**src/rtl/nn_fixed_pkg.sv**
```systemverilog
// Shared fixed-point definitions for the NN activation blocks (forward and backward).
// Provides the default word width, fractional-bit count, leaky slope and the word typedef.
package nn_fixed_pkg;

  localparam int unsigned NN_WIDTH     = 32;
  localparam int unsigned NN_FRAC_BITS = 16;
  // About 0.01 in Q16.16; signed so it can be sign-extended to wider words
  localparam int          NN_ALPHA     = 655;

  typedef logic signed [NN_WIDTH-1:0] fx_word_t;

endpackage : nn_fixed_pkg

```
**src/rtl/fixed_point.sv**
```systemverilog
// Signed fixed-point arithmetic unit shared by the forward and backward activations.
// Ports:
//   a, b     : signed operands in Q(WIDTH-FRAC_BITS).FRAC_BITS
//   mul_res  : (a*b) >>> FRAC_BITS, floored, truncated to WIDTH (no saturation)
//   add_res  : a + b, wrapping
module fixed_point
  import nn_fixed_pkg::*;
#(
  parameter int unsigned WIDTH     = NN_WIDTH,
  parameter int unsigned FRAC_BITS = NN_FRAC_BITS
) (
  input  logic signed [WIDTH-1:0] a,
  input  logic signed [WIDTH-1:0] b,
  output logic signed [WIDTH-1:0] mul_res,
  output logic signed [WIDTH-1:0] add_res
);

  localparam int unsigned PW = 2 * WIDTH;

  logic signed [PW-1:0] w_a_ext;
  logic signed [PW-1:0] w_b_ext;
  logic signed [PW-1:0] w_prod;

  // Full-width signed product; the arithmetic shift floors toward -inf
  assign w_a_ext = PW'(a);
  assign w_b_ext = PW'(b);
  assign w_prod  = w_a_ext * w_b_ext;
  assign mul_res = WIDTH'(w_prod >>> FRAC_BITS);
  assign add_res = a + b;

endmodule : fixed_point

```
**src/rtl/leaky_relu_backward.sv**
```systemverilog
// Leaky-ReLU backward pass: joins the cached activation stream x with the upstream
// gradient stream g and emits dL/dx = g (x > 0) or (ALPHA*g) >>> FRAC_BITS (x <= 0).
// Two-stage valid/ready pipeline, one pair per cycle, vector framing via elem_idx/gi_last.
// Ports:
//   clk, rst_n                    : clock, async active-low reset
//   x_valid/x_ready/x_data        : forward activation input stream
//   g_valid/g_ready/g_data        : upstream gradient input stream
//   gi_valid/gi_ready/gi_data/gi_last : gradient output stream, last marks vector end
//   elem_idx                      : index of the next element to be accepted
module leaky_relu_backward
  import nn_fixed_pkg::*;
#(
  parameter int unsigned WIDTH     = NN_WIDTH,
  parameter int unsigned FRAC_BITS = NN_FRAC_BITS,
  parameter int          ALPHA     = NN_ALPHA,
  parameter int unsigned VEC_LEN   = 16
) (
  input  logic                       clk,
  input  logic                       rst_n,
  input  logic                       x_valid,
  output logic                       x_ready,
  input  logic signed [WIDTH-1:0]    x_data,
  input  logic                       g_valid,
  output logic                       g_ready,
  input  logic signed [WIDTH-1:0]    g_data,
  output logic                       gi_valid,
  input  logic                       gi_ready,
  output logic signed [WIDTH-1:0]    gi_data,
  output logic                       gi_last,
  output logic [$clog2(VEC_LEN)-1:0] elem_idx
);

  localparam int unsigned            IDX_W    = $clog2(VEC_LEN);
  localparam logic [IDX_W-1:0]       LAST_IDX = IDX_W'(VEC_LEN - 1);
  localparam logic signed [WIDTH-1:0] ALPHA_W = WIDTH'(ALPHA);

  logic                    w_s1_can_accept;
  logic                    w_s2_can_accept;
  logic                    w_accept;
  logic                    w_x_pos;
  logic signed [WIDTH-1:0] w_alpha_prod;
  logic signed [WIDTH-1:0] w_add_res_unused;
  logic signed [WIDTH-1:0] w_gi_sel;

  logic                    r_s1_valid;
  logic                    r_s1_pos;
  logic                    r_s1_last;
  logic signed [WIDTH-1:0] r_s1_g;
  logic signed [WIDTH-1:0] r_s1_alpha;
  logic                    r_gi_valid;
  logic                    r_gi_last;
  logic signed [WIDTH-1:0] r_gi_data;
  logic [IDX_W-1:0]        r_idx;

  // Alpha-side product uses the same arithmetic unit as the forward path
  fixed_point #(
    .WIDTH     (WIDTH),
    .FRAC_BITS (FRAC_BITS)
  ) u_alpha_mul (
    .a       (g_data),
    .b       (ALPHA_W),
    .mul_res (w_alpha_prod),
    .add_res (w_add_res_unused)
  );

  // Backpressure chain and stream join; readies are held low during reset
  assign w_s2_can_accept = !r_gi_valid || gi_ready;
  assign w_s1_can_accept = !r_s1_valid || w_s2_can_accept;
  assign x_ready         = rst_n && g_valid && w_s1_can_accept;
  assign g_ready         = rst_n && x_valid && w_s1_can_accept;
  assign w_accept        = x_valid && x_ready;

  // Strictly positive: sign bit clear and not zero (zero takes the alpha path)
  assign w_x_pos  = !x_data[WIDTH-1] && (x_data != '0);
  assign w_gi_sel = r_s1_pos ? r_s1_g : r_s1_alpha;

  // Stage 1: mask, gradient, alpha product and last flag
  always_ff @(posedge clk or negedge rst_n) begin
    if (!rst_n) begin
      r_s1_valid <= 1'b0;
      r_s1_pos   <= 1'b0;
      r_s1_last  <= 1'b0;
      r_s1_g     <= '0;
      r_s1_alpha <= '0;
    end else if (w_s1_can_accept) begin
      r_s1_valid <= w_accept;
      if (w_accept) begin
        r_s1_pos   <= w_x_pos;
        r_s1_last  <= (r_idx == LAST_IDX);
        r_s1_g     <= g_data;
        r_s1_alpha <= w_alpha_prod;
      end
    end
  end

  // Stage 2: selected result; last is cleared whenever the output slot empties
  always_ff @(posedge clk or negedge rst_n) begin
    if (!rst_n) begin
      r_gi_valid <= 1'b0;
      r_gi_last  <= 1'b0;
      r_gi_data  <= '0;
    end else if (w_s2_can_accept) begin
      r_gi_valid <= r_s1_valid;
      r_gi_last  <= r_s1_valid && r_s1_last;
      if (r_s1_valid) begin
        r_gi_data <= w_gi_sel;
      end
    end
  end

  // Element counter, wraps at the vector length
  always_ff @(posedge clk or negedge rst_n) begin
    if (!rst_n) begin
      r_idx <= '0;
    end else if (w_accept) begin
      r_idx <= (r_idx == LAST_IDX) ? '0 : r_idx + IDX_W'(1);
    end
  end

  assign gi_valid = r_gi_valid;
  assign gi_last  = r_gi_last;
  assign gi_data  = r_gi_data;
  assign elem_idx = r_idx;

endmodule : leaky_relu_backward

```
**config.mk**
```make
export PLATFORM = asap7
export DESIGN_NAME = leaky_relu_backward
export DESIGN_NICKNAME = d
export VERILOG_FILES = /design/src/rtl/nn_fixed_pkg.sv /design/src/rtl/fixed_point.sv /design/src/rtl/leaky_relu_backward.sv
export SDC_FILE = /design/constraint.sdc
export NUM_CORES = 1
export LEC_CHECK = 0
export BUFFER_PORTS_ARGS = -buffer_cell BUFx2_ASAP7_75t_R
export CORE_MARGIN = 1.5
export CORE_UTILIZATION = 45
export CORNER = TC
export CTS_BUF_LIST = BUFx2_ASAP7_75t_R BUFx4_ASAP7_75t_R BUFx8_ASAP7_75t_R
export DETAILED_ROUTE_END_ITERATION = 8
export PLACE_DENSITY = 0.66
export SYNTH_ARGS = -nofsm -noshare
export SYNTH_HDL_FRONTEND = slang
export SYNTH_SLANG_ARGS = --single-unit
```
**constraint.sdc**
```tcl
# times in ps, capacitances in fF
create_clock -name clk -period 845 [get_ports clk]
set_clock_uncertainty 15 [all_clocks]
set_input_delay 0 -clock clk [delete_from_list [all_inputs] [get_ports clk]]
set_output_delay 0 -clock clk [all_outputs]
set_load 0.5 [all_outputs]
```
==> run metrics, run 1 <==
Worst Path Arrival=around 760 ps; Max Buffers Root-to-Sink=2; M3 GRT Util=16.4%; Total Routing Usage GR=about 8.5%; Ports=109; # rows=between 60 and 70; CP required=~890 ps; most used routing layer=M2; cell taking the most area after synthesis=DFFASRHQNx1; Ys Warns=1; M2 usage=22.2%; Max-Slew Margin vs Limit=between 30% and 40%; Crit. End Element=flop; FF+latch area=about 37 sq um; FF-to-FF setup slack=~370 ps; final hold violation count=0; H-tree levels=3; Final #Nets=roughly 1600; pin count of the biggest net entering global routing=between 60 and 70; Main synth FF type=DFFASRHQNx1; synth top area cells=DFFASRHQNx1 24%, FAx1 16%, XNOR2x2 7.1%; kind of critical path=in2reg; Worst Max-Slew Pin Slew=just under 200 ps; total wire length=3.19 mm; final design area excluding fillers=roughly 170 sq um; Worst-Skew Late Latency=66 ps; Buf+Inv Stages, Crit Path=3; crit start category=input pin; Pins Over Slew Limit=0; crit share post-route=approximately 85%; Yosys cell types=37; ANT cells=0; initial DRC count=roughly 300; mapped cell area=roughly 150 sq um; Die Height=21.4 um; first-pass GRT wire length=around 5.2 mm; die area=459 sq um; slowest CP cell=FAx1; vias in the first global route=about 10000; Worst-path clk slew=~28 ps; GRT overflow=0; Hold WC Path Type=in2reg; setup TNS=0 ps; register area share after synthesis=between 20% and 30%; TritonCTS clock tree=built; Max-Cap Viols=0; clock sinks=98; Fmax achieved=about 1400 MHz; Area Overhead vs Synth=12.7%; area of the multi-input gates=roughly 100 sq um; critical path's largest stage delay=~130 ps; Critical Path, Cell by Cell=BUFx2 > BUFx2 > INVx1 > AND2x2 > XNOR2x2 > FAx1 > FAx1 > FAx1 > XOR2x2 > NAND2x1 > OR3x1 > OA33x2 > OA211x2 > OA31x2 > OA21x2 > OR5x1 > OA211x2; Max IR drop VDD=roughly 2.8 mV; # DRC=0; commonest cells in the netlist=169 x INVx1, 117 x FAx1, 98 x DFFASRHQNx1; GP Congestion=0.566; synthesized area per cell=between 0.1 and 0.15 sq um; cells after synthesis=~1200; Placed Area=164 sq um; die width=21.4 um; M4 GRT Util=under 10%; Initial Utilization=a little under half; PD cells=approximately 7500 nW/um^2; largest fanout on the critical path=9; DRT antenna net count=0; FFs w/ async S/R, synth=between 90% and 100%; DR WL/cell=about 2.0 um; RSZ-0062 raised after global routing=no; CP top delay family=adder cells; drt pass-1 iters=4; Leakage=112 nW; CTS Buf Count=9; # setup viols final=0; number of fill cells=roughly 1800; Synth Register Bits=98; vias post-DR=approximately 11000; Post-DP HPWL=approximately 2.6 mm; Core Region=roughly 330 sq um; Vias/cell=between 6 and 7; fraction of layout cells with a size suffix above 1=43.1%; status=complete, no violations; post-layout min period=between 700 and 800 ps; most used cell, CP=FAx1; port bufs=around 110; top cell type's share of synthesized area=between 20% and 30%; clk root buf=BUFx4; cell with the most instances after synthesis=INVx1
-- report_power, final --
part	leakage, nW	internal [W]	switching [W]
Clock	1.88	0.0000265	0.0000463
Combinational	93.4	0.000514	0.000491
Sequential	17.1	0.000189	0.0000237
Total	112	0.000729	0.000561
-- registers in the layout, summed over array words and instances, names as in the netlist --
name,flops
r_s1_g,31
r_s1_valid,1
r_s1_last,1
r_s1_pos,1
gi_last,1
r_s1_alpha,26
elem_idx,4
gi_data,32
gi_valid,1
-- routing by layer --
metal | wire length (um) | vias to the layer above
M1 | - | 3928
M2 | 1340 | 6188
M3 | 1480 | 619
M4 | 288 | 86
M5 | 94 | 0
M6 | 0 | 0
M7 | 0 | -
-- final cells by class --
type,instances,share of cell area [%]
Clock buffer,10,0.635
Clock inverter,6,0.288
Inverter,171,4.36
Multi-Input combinational cell,843,59.8
Sequential cell,98,21.6
Tap cell,134,2.27
Tie cell,98,2.49
Timing Repair Buffer,199,8.52
-- per-stage QoR --
step	util (%)	total power [W]	hold WS (ps)	cells	worst slack, ps
after floorplan	-	0.00110	-36.2	1276	135
after global placement	49.5	0.00121	3.79	1458	86.7
after detailed placement	49.5	0.00122	4.08	1458	72.9
after CTS	51.8	0.00129	0.722	1558	126
after global routing	51.8	0.00135	1.89	1559	98.9
final	51.8	0.00129	1.88	1559	124
-- cell families (layout without fill, tap and decap cells) --
| kind of cell | count (synthesis) | in the layout | share of synthesized area [%] |
|---|---|---|---|
| buffers and inverters | 237 | 386 | 8.18 |
| and+or+nand+nor | 342 | 342 | 20.0 |
| adders and majority gates | 174 | 174 | 20.5 |
| AOI/OAI and AO/OA | 202 | 202 | 13.7 |
| xor gates and xnor gates | 125 | 125 | 13.1 |
| other | 1 | 98 | 0.0287 |
| DFF | 98 | 98 | 24.3 |
-- worst min-delay path, cell delays in order --
cell and delay, ps:
BUFx2 15, BUFx2 25, BUFx2 23, AND3x1 17, AO21x1 19
-- worst paths after layout --
check                                  from        endpoint  cells after the start
min in group asynchronous             rst_n     gi_data[30]                      5
worst max register to register     gi_valid  r_s1_alpha[22]                      8
worst min register to register  elem_idx[3]       r_s1_last                      1
worst min-delay path             g_data[15]      r_s1_g[15]                      5
max in group asynchronous             rst_n   r_s1_alpha[8]                      5
worst max-delay path              g_data[7]  r_s1_alpha[22]                     17
-- placed cells by master, fill, tap and decap left out, types with 57 or more instances in the layout --
cell type / n
BUFx2: 192
AND2x2: 78
MAJx2: 57
INVx1: 169
DFFASRHQNx1: 98
NAND2x1: 83
XNOR2x2: 68
TIEHIx1: 98
FAx1: 117
AO21x1: 88
-- what timing repair did --
action	4_1_cts	5_1_grt
setup buffers	0	0
endpoints found under the hold margin	79	2
hold buffers	84	1
resized for setup	0	0
No activity file was read; power rests on OpenSTA's default activity.
==> inputs of run 2 (changes only) <==
--- a/config.mk
+++ b/config.mk
@@ -7,11 +7,11 @@
 export LEC_CHECK = 0
 export BUFFER_PORTS_ARGS = -buffer_cell BUFx2_ASAP7_75t_R
 export CORE_MARGIN = 1.5
-export CORE_UTILIZATION = 45
+export CORE_UTILIZATION = 55
 export CORNER = TC
 export CTS_BUF_LIST = BUFx2_ASAP7_75t_R BUFx4_ASAP7_75t_R BUFx8_ASAP7_75t_R
 export DETAILED_ROUTE_END_ITERATION = 8
-export PLACE_DENSITY = 0.66
+export PLACE_DENSITY = 0.77
 export SYNTH_ARGS = -nofsm -noshare
 export SYNTH_HDL_FRONTEND = slang
 export SYNTH_SLANG_ARGS = --single-unit
==> constraint.sdc (replaced) <==
# times in ps, capacitances in fF
create_clock -name clk -period 845 [get_ports clk]
set_clock_uncertainty 15 [all_clocks]
set_input_delay 84.5 -clock clk [delete_from_list [all_inputs] [get_ports clk]]
set_output_delay 84.5 -clock clk [all_outputs]
set_load 0.5 [all_outputs]
==> run 2 against run 1 <==
Net effect: via count decreased by 3.1%; cell area shrank 3.4%; clock-buffer cell count shrank 1; routed wire length shrank 9.1%; die area fell by 16%; combinational power barely moved; cell count down 5.5%.
==> run metrics, run 2 (synthesized netlist as in run 1, its figures left out) <==
Hold WC Path Type=in2async; Worst-path clk slew=30 ps; largest fanout on the critical path=8; RSZ-0062 raised after global routing=no; vias post-DR=roughly 10000; clk root buf=BUFx4; vias in the first global route=around 9700; Die Height=between 15 and 20 um; Combinational Power Share=between 70% and 80%; M3 GRT Util=roughly 17%; port bufs=roughly 110; Crit. End Element=flop; post-layout min period=753 ps; cts hold-fix bufs=0; setup TNS=0 ps; number of fill cells=around 1500; fraction of layout cells with a size suffix above 1=40.0%; GP Congestion=around 0.56; M4 GRT Util=under 10%; Initial Utilization=55.7%; most frequent cells in the layout=169 x INVx1, 117 x FAx1, 107 x BUFx2; clock sinks=roughly 100; Core Region=about 270 sq um; clock share of power=5.4%; crit share post-route=89.1%; kind of critical path=in2reg; Post-DP HPWL=between 2 and 2.5 mm; most used routing layer=M2; Final #Nets=between 1500 and 2000; Leakage=around 110 nW; TritonCTS clock tree=built; drt pass-1 iters=4; M2 usage=about 25%; Worst Max-Slew Pin Slew=about 190 ps; # resized after CTS=0; PD cells=roughly 7700 nW/um^2; pin count of the biggest net entering global routing=between 60 and 70; crit start category=input pin; CP required=roughly 900 ps; P_sw=between 0.0005 and 0.0006 W; Max-Cap Viols=0; ANT cells=0; # DRC=0; die width=19.7 um; Max-Slew Margin vs Limit=about two fifths; Max Buffers Root-to-Sink=2; Worst-Skew Late Latency=between 60 and 70 ps; Total Routing Usage GR=~9%; max reg flops=32; Max IR drop VDD=between 2 and 3 mV; Pins Over Slew Limit=0; final hold violation count=0; Ports=about 110; final worst slack=between 90 and 100 ps; # rows=roughly 60; Reg power frac=around 17%; CTS Buf Count=9; first-pass GRT wire length=between 4 and 5 mm; commonest non-fill, non-tap cell in the layout=INVx1; pre-CTS setup slack=26.6 ps; Vias/cell=7.12; Sw Ratio=a little over two fifths; GRT overflow=0; post-CTS repair timing setup buffer count=0; Fmax achieved=~1300 MHz; initial DRC count=between 200 and 300; status=complete, no violations; DRT antenna net count=0; total wire length=between 2 and 3 mm; Worst Path Arrival=about 800 ps; die area=386 sq um; DR WL/cell=approximately 2 um; R2R depth=8; H-tree levels=3; cell internal pwr=roughly 0.00072 W; # setup viols final=0; Area Overhead vs Synth=8.95%
==> run 2: cell types whose count changed in the layout (fill, tap and decap cells not counted) <==
cell	previous run	this run
INVx5	0	1
BUFx6f	1	0
BUFx3	6	18
INVx3	2	4
BUFx2	192	107
BUFx8	1	0
INVx4	2	1
INVx6	1	0
==> run 2: stage by stage <==
stage	total power [W]	hold WS [ps]	utilization, %	std cells	cell area [sq um]
floorplan	0.00110	39.8	-	1276	157
finish	0.00128	12.0	60.7	1473	166
global placement	0.00120	42.7	60.2	1457	165
detailed placement	0.00121	42.6	60.2	1457	165
global route	0.00133	12.5	60.7	1473	166
CTS	0.00128	13.0	60.7	1473	166
==> run 2: power by group through the flow <==
stage               combinational, W  sequential, W  clock [W]
finish                      0.000996       0.000213  0.0000690
global route                 0.00104       0.000215  0.0000728
CTS                         0.000995       0.000213  0.0000697
detailed placement          0.000994       0.000217          0
global placement            0.000986       0.000217          0
floorplan                   0.000885       0.000214          0
==> run 2: final timing paths <==
| path | from | endpoint | slack (ps) |
|---|---|---|---|
| hold reg to reg | elem_idx[3] | r_s1_last | 42 |
| min in group clk | gi_ready | gi_valid | 15 |
| max in group asynchronous | rst_n | gi_data[24] | 661 |
| hold / removal | rst_n | gi_data[30] | 12 |
| setup / recovery | g_data[9] | r_s1_alpha[22] | 92 |
| setup reg to reg | r_s1_valid | r_s1_alpha[22] | 383 |
==> run 2: cell type report <==
cell class                 count  area [sq um]  share of cell area [%]
clock inverter                 7         0.539                   0.324
inverter                     171          7.51                    4.51
tap                          122          3.56                    2.14
multi-input combinational    843           103                    61.9
timing repair buffer         125          9.37                    5.64
clock buffer                   9         0.919                   0.552
sequential                    98          37.1                    22.3
tie                           98          4.29                    2.58
==> run 2: layer usage <==
layer  vias to the layer above  wire (um)
M1                        3785          -
M2                        5916       1120
M3                         702       1340
M4                          82        346
M5                           0        101
M6                           0          0
M7                           -          0
==> run 2: worst max-delay path, stage by stage <==
cell and delay [ps]:
BUFx2 25, INVx1 39, XNOR2x2 48, FAx1 64, FAx1 82, FAx1 117
XOR2x2 60, NAND2x1 16, OR3x1 33, OA33x2 37, OA211x2 43, OA31x2 29
OA21x2 33, OR5x1 47, OA211x2 37
==> inputs of run 3 (changes only) <==
--- a/config.mk
+++ b/config.mk
@@ -11,7 +11,7 @@
 export CORNER = TC
 export CTS_BUF_LIST = BUFx2_ASAP7_75t_R BUFx4_ASAP7_75t_R BUFx8_ASAP7_75t_R
 export DETAILED_ROUTE_END_ITERATION = 8
-export PLACE_DENSITY = 0.77
+export PLACE_DENSITY = 0.86
 export SYNTH_ARGS = -nofsm -noshare
 export SYNTH_HDL_FRONTEND = slang
 export SYNTH_SLANG_ARGS = --single-unit
==> run 3 against run 2 <==
Net effect: routed wire length is 2.7% higher; largest cell class unchanged; register-to-register slack gained 15 ps; die area is the same.
==> run metrics, run 3 (synthesized netlist as in run 1, its figures left out) <==
critical path's largest stage delay=135 ps; Max-Cap Viols=0; Pins Over Slew Limit=0; final worst slack=around 71 ps; DRT antenna net count=0; Max Buffers Root-to-Sink=2; initial DRC count=roughly 350; TritonCTS clock tree=built; setup TNS=0 ps; Hold WC Path Type=in2async; clk root buf=BUFx4; vias in the first global route=roughly 9900; slowest CP cell=FAx1; port bufs=approximately 110; post-CTS repair timing setup buffer count=0; Final #Nets=roughly 1500; Worst Max-Slew Pin Slew=around 210 ps; Core Region=between 200 and 300 sq um; Worst-path clk slew=about 27 ps; Initial Utilization=~56%; final hold violation count=0; # rows=between 60 and 70; number of fill cells=1388; # setup viols final=0; # DRC=0; fraction of layout cells with a size suffix above 1=roughly 40%; Worst-Skew Late Latency=about 67 ps; most frequent cells in the layout=169 x INVx1, 117 x FAx1, 107 x BUFx2; hold slack=roughly 6.7 ps; commonest non-fill, non-tap cell in the layout=INVx1; Die Height=a little under 20 um; crit share post-route=91.5%; max reg flops=32; most used cell, CP=FAx1; drt pass-1 iters=4; # resized after CTS=0; crit start category=input pin; die area=between 300 and 400 sq um; FF+latch area=~37 sq um; Critical Path, Cell by Cell=BUFx2 > INVx1 > XNOR2x2 > FAx1 > FAx1 > FAx1 > XOR2x2 > NAND2x1 > OR3x1 > OA33x2 > OA211x2 > OA31x2 > OA21x2 > OR5x1 > OA211x2; Crit. End Element=flop; DR WL/cell=a little over 2 um; die width=slightly below 20 um; ANT cells=0; total wire length=2.98 mm; Worst Path Arrival=about 800 ps; pin count of the biggest net entering global routing=70; kind of critical path=in2reg; CP required=approximately 890 ps; GRT overflow=0; first-pass GRT wire length=approximately 4.9 mm; CTS Buf Count=9; cts hold-fix bufs=0; Max-Slew Margin vs Limit=a little over a third; Ports=between 100 and 150; Post-DP HPWL=between 2 and 2.5 mm; RSZ-0062 raised after global routing=no; Fmax achieved=roughly 1300 MHz; vias post-DR=10700; GP Congestion=~0.57; Area Overhead vs Synth=8.95%; Leakage=107 nW; pre-CTS setup slack=around 6.6 ps; status=complete, no violations; Max IR drop VDD=around 2.7 mV; clock sinks=~100; H-tree levels=3; Total Routing Usage GR=under 10%; post-layout min period=roughly 770 ps; Vias/cell=~7.3; PD cells=around 7700 nW/um^2; area of the multi-input gates=just over 100 sq um; largest fanout on the critical path=8; Tot Pwr=approximately 0.0013 W
## run 3: per-layer routing
layer,GRT usage (%),wire (um)
M2,23.3,1030
M3,19.1,1480
M4,1.54,369
M5,1.95,106
M6,0,0
M7,0,0
## run 3: worst max-delay path, delay by kind of cell
kind / cells / cell delay [ps]
buffers and inverters: 2 / 65
AOI/OAI and AO/OA: 5 / 176
and+or+nand+nor: 3 / 96
xor gates and xnor gates: 2 / 109
adders and majority gates: 3 / 284
## run 3: worst paths after layout
path / startpoint / to / slack [ps] / cells after the start
min: rst_n / gi_data[27] / 7 / 1
max: g_data[9] / r_s1_alpha[22] / 71 / 15
min in group clk: gi_ready / gi_valid / 16 / 2
min reg2reg: r_s1_alpha[24] / r_s1_alpha[24] / 42 / 1
max reg2reg: r_s1_valid / r_s1_alpha[22] / 399 / 8
max in group asynchronous: rst_n / r_s1_g[1] / 662 / 2
## run 3: area by class of cell
| class | instances | share of cell area [%] |
|---|---|---|
| multi-input combinational | 843 | 61.9 |
| sequential | 98 | 22.3 |
| timing repair buffer | 125 | 5.64 |
| inverter | 171 | 4.51 |
| tie | 98 | 2.58 |
| tap | 122 | 2.14 |
| clock buffer | 9 | 0.552 |
| clock inverter | 7 | 0.324 |
## run 3: power breakdown
| part | switching [W] | internal (W) |
|---|---|---|
| clock | 0.0000463 | 0.0000228 |
| sequential | 0.0000245 | 0.000189 |
| combinational | 0.000489 | 0.000509 |
## run 3: stage by stage
stage                     utilization, %  cells  instance area (sq um)
final                               60.7   1473                    166
after global placement              60.2   1457                    165
after detailed placement            60.2   1457                    165
after floorplan                        -   1276                    157
after CTS                           60.7   1473                    166
after global routing                60.7   1473                    166
